**src/rtl/riscv_pkg.sv**
```systemverilog
// Shared types and constants for the instruction fetch slice.
package riscv_pkg;

  localparam int XLEN = 32;
  localparam logic [XLEN-1:0] RESET_VECTOR_DEFAULT = 32'h0000_0000;

  typedef struct packed {
    logic [XLEN-1:0] instr;
    logic [XLEN-1:0] pc;
  } fetch_entry_t;

  function automatic logic [XLEN-1:0] align_word(input logic [XLEN-1:0] i_Addr);
    return {i_Addr[XLEN-1:2], 2'b00};
  endfunction

endpackage

```
**src/rtl/fetch_buffer.sv**
```systemverilog
// Two-entry FIFO holding fetched {instr, pc} pairs between memory return and decode.
module fetch_buffer
  import riscv_pkg::*;
(
  input  logic         i_Clock,
  input  logic         i_Reset,
  input  logic         i_Push,
  input  logic         i_Pop,
  input  logic         i_Flush,
  input  fetch_entry_t i_Entry,
  output fetch_entry_t o_Head,
  output logic [1:0]   o_Count
);

  fetch_entry_t r_Entries [2];
  logic         r_RdPtr;
  logic         r_WrPtr;
  logic [1:0]   r_Count;

  logic w_DoPop;
  logic w_DoPush;

  assign w_DoPop  = i_Pop && (r_Count != 2'd0);
  // A push into a full buffer is fine when the head leaves on the same edge.
  assign w_DoPush = i_Push && ((r_Count != 2'd2) || w_DoPop);

  always_ff @(posedge i_Clock or posedge i_Reset) begin
    if (i_Reset) begin
      r_Entries[0] <= '0;
      r_Entries[1] <= '0;
      r_RdPtr      <= 1'b0;
      r_WrPtr      <= 1'b0;
      r_Count      <= 2'd0;
    end else if (i_Flush) begin
      r_RdPtr <= 1'b0;
      r_WrPtr <= 1'b0;
      r_Count <= 2'd0;
    end else begin
      if (w_DoPush) begin
        r_Entries[r_WrPtr] <= i_Entry;
        r_WrPtr            <= ~r_WrPtr;
      end
      if (w_DoPop) begin
        r_RdPtr <= ~r_RdPtr;
      end
      case ({w_DoPush, w_DoPop})
        2'b10:   r_Count <= r_Count + 2'd1;
        2'b01:   r_Count <= r_Count - 2'd1;
        default: r_Count <= r_Count;
      endcase
    end
  end

  assign o_Head  = r_Entries[r_RdPtr];
  assign o_Count = r_Count;

endmodule

```
**src/rtl/instruction_fetch.sv**
```systemverilog
// Fetch stage: owns the PC, issues one read per cycle to a 1-cycle-latency memory,
// buffers returned words for decode and handles redirects from execute.
module instruction_fetch
  import riscv_pkg::*;
#(
  parameter logic [XLEN-1:0] RESET_VECTOR = RESET_VECTOR_DEFAULT
) (
  input  logic            i_Clock,
  input  logic            i_Reset,
  output logic [XLEN-1:0] o_MemAddress,
  output logic            o_MemWriteEnable,
  output logic [XLEN-1:0] o_MemDataIn,
  input  logic [XLEN-1:0] i_MemData,
  input  logic            i_Redirect,
  input  logic [XLEN-1:0] i_RedirectTarget,
  output logic            o_InstrValid,
  input  logic            i_InstrReady,
  output logic [XLEN-1:0] o_Instr,
  output logic [XLEN-1:0] o_InstrPc
);

  localparam logic [XLEN-1:0] RESET_PC = {RESET_VECTOR[XLEN-1:2], 2'b00};

  logic [XLEN-1:0] r_Pc;
  logic            r_InFlight;
  logic [XLEN-1:0] r_InFlightPc;

  logic [XLEN-1:0] w_FetchPc;
  logic            w_Pop;
  logic            w_Issue;
  logic            w_Push;
  logic [2:0]      w_Occupancy;
  logic [1:0]      w_Count;
  fetch_entry_t    w_Head;
  fetch_entry_t    w_PushEntry;

  assign w_FetchPc = i_Redirect ? align_word(i_RedirectTarget) : r_Pc;
  assign w_Pop     = o_InstrValid && i_InstrReady;

  // Slots that will be claimed after this edge if nothing new is issued.
  assign w_Occupancy = {1'b0, w_Count} + {2'b00, r_InFlight} - {2'b00, w_Pop};
  assign w_Issue     = i_Redirect || (w_Occupancy < 3'd2);

  assign w_Push      = r_InFlight && !i_Redirect;
  assign w_PushEntry = '{instr: i_MemData, pc: r_InFlightPc};

  always_ff @(posedge i_Clock or posedge i_Reset) begin
    if (i_Reset) begin
      r_Pc         <= RESET_PC;
      r_InFlight   <= 1'b0;
      r_InFlightPc <= '0;
    end else if (w_Issue) begin
      r_InFlight   <= 1'b1;
      r_InFlightPc <= w_FetchPc;
      r_Pc         <= w_FetchPc + 32'd4;
    end else begin
      r_InFlight   <= 1'b0;
    end
  end

  fetch_buffer u_fetch_buffer (
    .i_Clock (i_Clock),
    .i_Reset (i_Reset),
    .i_Push  (w_Push),
    .i_Pop   (w_Pop),
    .i_Flush (i_Redirect),
    .i_Entry (w_PushEntry),
    .o_Head  (w_Head),
    .o_Count (w_Count)
  );

  assign o_MemAddress     = {2'b00, w_FetchPc[XLEN-1:2]};
  assign o_MemWriteEnable = 1'b0;
  assign o_MemDataIn      = '0;

  assign o_InstrValid = (w_Count != 2'd0);
  assign o_Instr      = w_Head.instr;
  assign o_InstrPc    = w_Head.pc;

endmodule

```
**config.mk**
```make
export PLATFORM = ihp-sg13g2
export DESIGN_NAME = instruction_fetch
export DESIGN_NICKNAME = d
export VERILOG_FILES = /design/src/rtl/riscv_pkg.sv /design/src/rtl/fetch_buffer.sv /design/src/rtl/instruction_fetch.sv
export SDC_FILE = /design/constraint.sdc
export NUM_CORES = 1
export LEC_CHECK = 0
export BUFFER_PORTS_ARGS = -buffer_cell sg13g2_buf_2
export CAP_MARGIN = 15
export CORE_MARGIN = 24
export CORE_UTILIZATION = 30
export CTS_CLUSTER_SIZE = 4
export DETAILED_ROUTE_END_ITERATION = 6
export GPL_ROUTABILITY_DRIVEN = 0
export RECOVER_POWER = 25
export SYNTH_ARGS = -nofsm -noshare
export SYNTH_HDL_FRONTEND = slang
export SYNTH_SLANG_ARGS = --single-unit
export TNS_END_PERCENT = 100
```
**constraint.sdc**
```tcl
create_clock -name i_Clock -period 6 [get_ports i_Clock]
set_input_delay 0 -clock i_Clock [delete_from_list [all_inputs] [get_ports i_Clock]]
set_output_delay 0 -clock i_Clock [all_outputs]
set_load 0.005 [all_outputs]
```
==> summary.md, run 1 <==
| Metric | Value |
|---|---|
| #FFs+latches synth | roughly 190 |
| Routed WL | ~34 mm |
| Endpoint type of the worst setup path | flip-flop |
| Largest net degree at the start of global routing | 17 |
| Final Net Count | 1,090 |
| Max Cap Viol | 0 |
| TNS Setup | 0 ns |
| Clk_skew | about 0.01 ns |
| Vias in the first global route | 6,701 |
| Drt initial violations | around 290 |
| Clock latency at the later pin of the worst-skew pair | around 0.37 ns |
| Core Footprint | 54,000 sq um |
| Reg-to-Reg End | u_fetch_buffer.r_Entries[104] |
| Vias | between 5,000 and 6,000 |
| Fillcell total | about 3,300 |
| Area after DPL | ~18,000 sq um |
| Dpl ws | 3.49 ns |
| FF-to-FF setup slack | 3.48 ns |
| Die area | 79,700 sq um |
| Drt drc | 0 |
| Layout cell share with drive strength beyond 1 | 0.223 |
| Cell count after synthesis | approximately 730 |
| RSZ-0062 raised after global routing | false |
| IO Pins | 198 |
| Worst endpoint data arrival time | around 2.8 ns |
| FF-to-FF path depth | 8 |
| Tapcells | 0 |
| CTS Sinks | roughly 190 |
| Seq/Total Area, Yosys | 0.562 |
| Fin area | approximately 20,000 sq um |
| Min Hold Slack | ~0.017 ns |
| Period utilization | 0.420 |
| Avg Inst Size Synth | 22.7 sq um |
| Setup Fix Bufs, Post-CTS | 0 |
| P_leak | 2260 nW |
| Worst slew pin tran | 0.750 ns |
| CTS tree | built |
| Final Hold Vio Count | 0 |
| Gr usage total | 0.0548 |
| WHS Endpoint | r_InFlightPc[31] |
| Fin crit period | around 2.5 ns |
| Netlist Area Pre-Place | roughly 16,000 sq um |
| Area Overhead vs Synth | 23.6% |
| Port buffer count | roughly 160 |
| Worst path required time | about 6.3 ns |
| Worst reg2reg path startpoint | u_fetch_buffer.o_Count[1] |
| Worst Hold Class | input pin to flip-flop |
| First-pass GRT wire length | 50.0 mm |
| Max clock buf depth | 3 |
| DR WL Metal3 | 16.1 mm |
| PwrDens | roughly 220 nW/um^2 |
| Fin worst setup slack | about 3.5 ns |
| Die extent in y | 282 microns |
| Commonest non-fill, non-tap cells in the layout | 229 x mux2_1, 189 x dfrbpq_1, 158 x buf_2 |
| ANT cells | 0 |
| Max Freq | about 400 MHz |
| Maximum net fanout on the critical path | 8 |
| Root Buffer Master | buf_8 |
| Metal2 Wirelength | 17.1 mm |
| Initial core utilization | 0.305 |
| Startpoint Class | flip-flop |
| H-tree Lvls | 5 |
| Synth cell types | 32 |
| DR pass1 iterations | 4 |
| Antenna-violating nets left | 0 |
| Most common cell after layout, fill and taps aside | mux2_1 |
| Metal4 WL | around 410 microns |
| Max VDD drop | roughly 1500 uV |
| Relative slew margins | 0.701 |
| Num CTS Buffers | a little under 50 |
| Final setup viols | 0 |
| Initial antenna violation count | 0 |
| Post-DR wirelength/cell | 32.9 microns |
| Failing checks | fanout limit |
| Die W | ~280 microns |
| Dpl hpwl | ~26 mm |
| Ys Warns | 1 |
| Max-fanout violation count | 1 |
| Row count | 61 |
| Final Slew Violations | 0 |
| Hold Startpoint | i_RedirectTarget[31] |
| Status | complete, but fails checks |
| Vias per cell | 5.85 |
| Hold path cells | 3 |
| Reg clk slew, reported paths | about 0.03 ns |
| Crit Path Category | flip-flop to flip-flop |
| Total grt overflow | 0 |
-- layer usage --
metal | up-vias | global-route usage | share of wire
Metal5 | - | 0 | 0
Metal4 | 0 | 0 | 0.012
Metal3 | 27 | 0.0958 | 0.48
Metal2 | 2763 | 0.126 | 0.51
Metal1 | 3196 | - | -
-- per-stage QoR --
stage	utilization	power, mW	cells
2_1_floorplan	-	2.99	762
6_report	0.377	4.52	1023
3_3_place_gp	0.333	3.33	918
4_1_cts	0.377	4.57	1023
3_5_place_dp	0.333	3.35	918
5_1_grt	0.377	4.74	1023
-- cell families (layout without fill, tap and decap cells) --
group           Yosys count  count (layout)  synth area share
mux                     235             235             0.259
other cells               1              37          0.000440
compound gates           53              53            0.0298
buf+inv                  94             355            0.0514
xor+xnor                 29              29            0.0255
simple gates            125             125            0.0717
flops                   189             189             0.562
-- Yosys cell counts (all sizes together) --
library cell,number,area share
a21o,1,0.00077
a21oi,32,0.018
a22oi,4,0.0026
and2,3,0.0017
and3,1,0.00077
and4,1,0.00088
buf,85,0.048
dfrbpq,189,0.56
inv,9,0.0030
mux2,235,0.26
nand2,34,0.015
nand2b,10,0.0055
nand3,11,0.0061
nand3b,4,0.0031
nand4,4,0.0026
nor2,35,0.015
nor2b,4,0.0022
nor3,8,0.0070
nor4,8,0.0099
o21ai,16,0.0088
or2,2,0.0011
tielo,1,0.00044
xnor2,21,0.018
xor2,8,0.0070
-- how the worst max path moves through the flow --
stage                                          from                            end  slack, ns  cells after the start
after floorplan                             i_Reset                     r_InFlight       2.59                      1
after global placement    u_fetch_buffer.o_Count[1]  u_fetch_buffer.r_Entries[104]       3.49                      8
after detailed placement  u_fetch_buffer.o_Count[1]  u_fetch_buffer.r_Entries[104]       3.49                      8
after CTS                 u_fetch_buffer.o_Count[1]  u_fetch_buffer.r_Entries[112]       3.48                      8
after global routing      u_fetch_buffer.o_Count[1]  u_fetch_buffer.r_Entries[106]       3.26                      8
final                     u_fetch_buffer.o_Count[1]  u_fetch_buffer.r_Entries[104]       3.48                      8
-- power breakdown --
group | internal [mW] | switching [mW]
Combinational | 0.526 | 0.342
Sequential | 2.30 | 0.160
Clock | 0.793 | 0.394
-- sequential cells by signal, summed over array words and instances (netlist names) --
signal                    count
u_fetch_buffer.r_RdPtr        1
u_fetch_buffer.r_Entries    124
u_fetch_buffer.r_WrPtr        1
r_Pc                         30
u_fetch_buffer.o_Count        2
r_InFlight                    1
r_InFlightPc                 30
-- final cells by class --
type | count | area (sq um) | share of cell area
clock inverter | 3 | 16.3 | 0.000802
inverter | 9 | 49.0 | 0.00241
tie | 37 | 269 | 0.0132
timing repair buffer | 294 | 2900 | 0.142
sequential | 189 | 9260 | 0.455
multi-input combinational | 442 | 6370 | 0.313
clock buffer | 49 | 1500 | 0.0739
-- worst max-delay path, stage by stage, from the launching register on --
cell      delay, ns
dfrbpq_1       0.23
nand2b_1       0.08
o21ai_1        0.12
nor3_1         0.61
buf_1          0.36
buf_1          0.26
buf_1          0.27
buf_1          0.27
mux2_1         0.21
-- what timing repair did --
| item | 4_1_cts | 5_1_grt |
|---|---|---|
| endpoints found under the hold margin | 97 | 0 |
| resized for setup | 0 | 0 |
| hold buffers | 53 | 0 |
No activity file was read; power rests on OpenSTA's default activity.
==> inputs of run 2 (changes only) <==
--- a/config.mk
+++ b/config.mk
@@ -5,6 +5,7 @@
 export SDC_FILE = /design/constraint.sdc
 export NUM_CORES = 1
 export LEC_CHECK = 0
+export ABC_AREA = 1
 export BUFFER_PORTS_ARGS = -buffer_cell sg13g2_buf_2
 export CAP_MARGIN = 15
 export CORE_MARGIN = 24
==> constraint.sdc (replaced) <==
create_clock -name i_Clock -period 2.45 [get_ports i_Clock]
set_input_delay 0 -clock i_Clock [delete_from_list [all_inputs] [get_ports i_Clock]]
set_output_delay 0 -clock i_Clock [all_outputs]
set_load 0.005 [all_outputs]
==> summary.md, run 2 <==
| Metric | Value |
|---|---|
| PwrDens | 583 nW/um^2 (+160%) |
| Top cells by area, synth | dfrbpq_1 57%, o21ai_1 10%, nand2_1 9.1% |
| Largest register FFs | 124 (unchanged) |
| Most common cell after layout, fill and taps aside | nand2_1 |
| Fin crit period | 2.42 ns (-0.0989 ns) |
| DR pass1 iterations | 5 (+1) |
| Drt initial violations | 379 (+31%) |
| Worst path required time | 2.71 ns (-3.55 ns) |
| Hold Startpoint | i_RedirectTarget[6] |
| Multiplexer share of the synthesized area | 0.0688 (-0.191) |
| Worst reg2reg path startpoint | r_Pc[3] |
| First-pass GRT wire length | 53.7 mm (+7.4%) |
| Port buffer count | 158 (unchanged) |
| Reg-to-Reg End | r_Pc[30] |
| Fillcell total | 3,366 (+2.7%) |
| Xor/xnor share of the synthesized area | 0.00533 (-0.0202) |
| Core Footprint | 53,800 sq um (-0.41%) |
| Initial core utilization | 0.304 (-0.00121) |
| Worst slew pin tran | 0.295 ns (-0.455 ns) |
| Post-synthesis compound-gate area fraction | 0.117 (+0.0870) |
| Clk network pwr share | 0.240 (-0.023) |
| ANT cells | 0 (unchanged) |
| Crit Path Category | flip-flop to flip-flop |
| Endpoint type of the worst setup path | flip-flop |
| Failing checks | fanout limit |
| Post-DR wirelength/cell | 26.4 microns (-20%) |
| Top reg by flops | u_fetch_buffer.r_Entries |
| Simple-gate share of the synthesized area | 0.151 (+0.0794) |
| Tapcells | 0 (unchanged) |
| FF-to-FF setup slack | 0.03 ns (-3.45 ns) |
| Cell count after synthesis | 1,010 (+39%) |
| Biggest regs | u_fetch_buffer.r_Entries: 124 flops, r_InFlightPc: 30 flops, r_Pc: 30 flops |
| Final setup viols | 0 (unchanged) |
| Max clock buf depth | 3 (unchanged) |
| Period utilization | 0.987 (+0.568) |
| Initial antenna violation count | 0 (unchanged) |
| Commonest non-fill, non-tap cells in the layout | 205 x nand2_1, 186 x dfrbpq_1, 185 x o21ai_1 |
| Status | complete, but fails checks |
| Main combinational cell family by area after synthesis | simple AND/OR/NAND/NOR gates |
| Worst Hold Class | input pin to flip-flop |
| Top-count cell post-synth | nand2_1 |
| Vias per cell | 5.47 (-6.5%) |
| Internal power | 9.24 mW (+160%) |
| Clock latency at the later pin of the worst-skew pair | 0.37 ns (about the same) |
| Max VDD drop | 4560 uV (+200%) |
| Sequential Power Share | 0.526 (-0.019) |
| Ys Warns | 1 (unchanged) |
| IO Pins | 198 (unchanged) |
| Seq/Total Area, Yosys | 0.566 (+0.00455) |
| Avg Inst Size Synth | 16.2 sq um (-29%) |
| Layout cell share with drive strength beyond 1 | 0.175 (-0.0482) |
| Synth cell types | 25 (-22%) |
| Cell taking the most area after synthesis | dfrbpq_1 |
| Vias | 7,427 (+24%) |
| Clk_skew | 0.00695 ns (-0.00311 ns) |
| Relative slew margins | 0.882 (+0.181) |
| Area after DPL | 18,300 sq um (+1.5%) |
| Post-synth top flop | dfrbpq_1 |
| WHS Endpoint | r_InFlightPc[6] |
| Min Hold Slack | 0.0186 ns (+0.00185 ns) |
| Final Slew Violations | 0 (unchanged) |
| Switching power | 2.87 mW (+220%) |
| Maximum net fanout on the critical path | 5 (-3) |
| Max Freq | 413 MHz (+4.1%) |
| Fin area | 20,800 sq um (+2.0%) |
| Drt drc | 0 (unchanged) |
| Num CTS Buffers | 49 (unchanged) |
| P_leak | 2200 nW (-2.5%) |
| Area Overhead vs Synth | 27.1% |
| #FFs+latches synth | 189 (unchanged) |
| Startpoint Class | flip-flop |
| Logic pwr share | 0.234 (+0.042) |
| Max Cap Viol | 0 (unchanged) |
| Die W | 281 microns (-0.33%) |
| Gr usage total | 0.0581 (+0.00334) |
| Final Hold Vio Count | 0 (unchanged) |
| Hold path cells | 6 (+3) |
| Antenna-violating nets left | 0 (unchanged) |
| Row count | 61 (unchanged) |
| RSZ-0062 raised after global routing | true |
| Total grt overflow | 0 (unchanged) |
| Reg clk slew, reported paths | 0.03 ns (about the same) |
| Largest net degree at the start of global routing | 17 (unchanged) |
| FF-to-FF path depth | 17 (+9) |
| Max-fanout violation count | 1 (unchanged) |
| Die extent in y | 281 microns (-0.33%) |
| Dpl hpwl | 27.8 mm (+5.7%) |
| Worst endpoint data arrival time | 2.67 ns (-0.10 ns) |
| Proportion of netlist area held by the largest area contributor | 0.566 (+0.00455) |
| CTS Sinks | 189 (unchanged) |
| CTS tree | built |
| Top post-synthesis cells by count | 206 x nand2_1, 189 x dfrbpq_1, 185 x o21ai_1 |
| Sw Share | 0.237 (+0.0387) |
| Routed WL | 35.8 mm (+6.5%) |
| Vias in the first global route | 7,840 (+17%) |
| Netlist Area Pre-Place | 16,300 sq um (-0.80%) |
| Die area | 79,200 sq um (-0.66%) |
| Root Buffer Master | buf_8 |
| H-tree Lvls | 5 (unchanged) |
| Final Net Count | 1,424 (+31%) |
run 2: worst max-delay path by stage:
| stage | start | end | slack [ns] | cells past startpoint |
|---|---|---|---|---|
| detailed placement | i_Redirect | r_Pc[30] | 0.09 | 20 |
| floorplan | r_Pc[3] | r_Pc[30] | 0.11 | 17 |
| global placement | i_Redirect | r_Pc[30] | 0.10 | 19 |
| finish | r_Pc[3] | r_Pc[30] | 0.03 | 17 |
| CTS | r_Pc[2] | r_Pc[30] | 0.13 | 17 |
| global route | r_Pc[2] | r_Pc[28] | -0.15 | 16 |
run 2: through the flow:
stage               total power, mW  instances  setup slack [ns]  setup TNS, ns   util
CTS                            12.2       1339             0.133              0  0.384
global route                   12.8       1357            -0.149         -0.767  0.386
global placement               9.16       1234             0.101              0  0.339
detailed placement             9.23       1234            0.0871              0  0.339
finish                         12.1       1357            0.0310              0  0.386
floorplan                      7.99       1046             0.108              0      -
run 2: critical path, stage by stage (launching register included):
cell	delay (ns)
dfrbpq_2	0.19
nand2_2	0.05
nand2_2	0.06
nand3_1	0.13
nor3_2	0.12
nand4_1	0.17
nor3_2	0.14
nand4_1	0.18
nor3_2	0.17
nand4_1	0.16
nor3_2	0.19
nand4_1	0.20
nor3_2	0.21
nand2_2	0.13
nor2_2	0.08
nor2_1	0.05
nand2_2	0.05
nand2_2	0.04
run 2: logic make-up (layout without fill, tap and decap cells):
family,after synthesis,count (layout)
buffers and inverters,231,542
other,1,37
xor gates and xnor gates,6,6
AOI/OAI and AO/OA,210,210
muxes,62,62
and+or+nand+nor,311,311
DFF,189,189
run 2: timing repair:
action	in CTS	in global routing
setup endpoints to repair	0	6
setup buffers	0	18
hold endpoints to repair	94	0
hold buffers	53	0
resized for setup	0	5
run 2: layout make-up:
| type | count | area (sq um) | area share |
|---|---|---|---|
| repair buffers | 354 | 3370 | 0.162 |
| tie cells | 37 | 269 | 0.0129 |
| multi-input cells | 589 | 5600 | 0.269 |
| flip-flops and latches | 189 | 9260 | 0.446 |
| clock buffers | 49 | 1500 | 0.0724 |
| clock inverters | 3 | 16.3 | 0.000786 |
| inverters | 136 | 755 | 0.0363 |
run 2: metal layers:
metal | wire [microns] | track usage | share of wire | up-vias
Metal5 | 0 | 0 | 0 | -
Metal4 | 480 | 0.00107 | 0.013 | 0
Metal3 | 16500 | 0.0973 | 0.46 | 71
Metal2 | 18900 | 0.138 | 0.53 | 3349
Metal1 | - | - | - | 4007
run 2: power by group through the flow:
stage / registers (mW) / logic (mW) / clock network [mW]
final: 6.38 / 2.83 / 2.91
after global routing: 6.48 / 3.24 / 3.10
after CTS: 6.38 / 2.89 / 2.97
after detailed placement: 6.42 / 2.81 / 0
after global placement: 6.38 / 2.78 / 0
after floorplan: 6.31 / 1.69 / 0
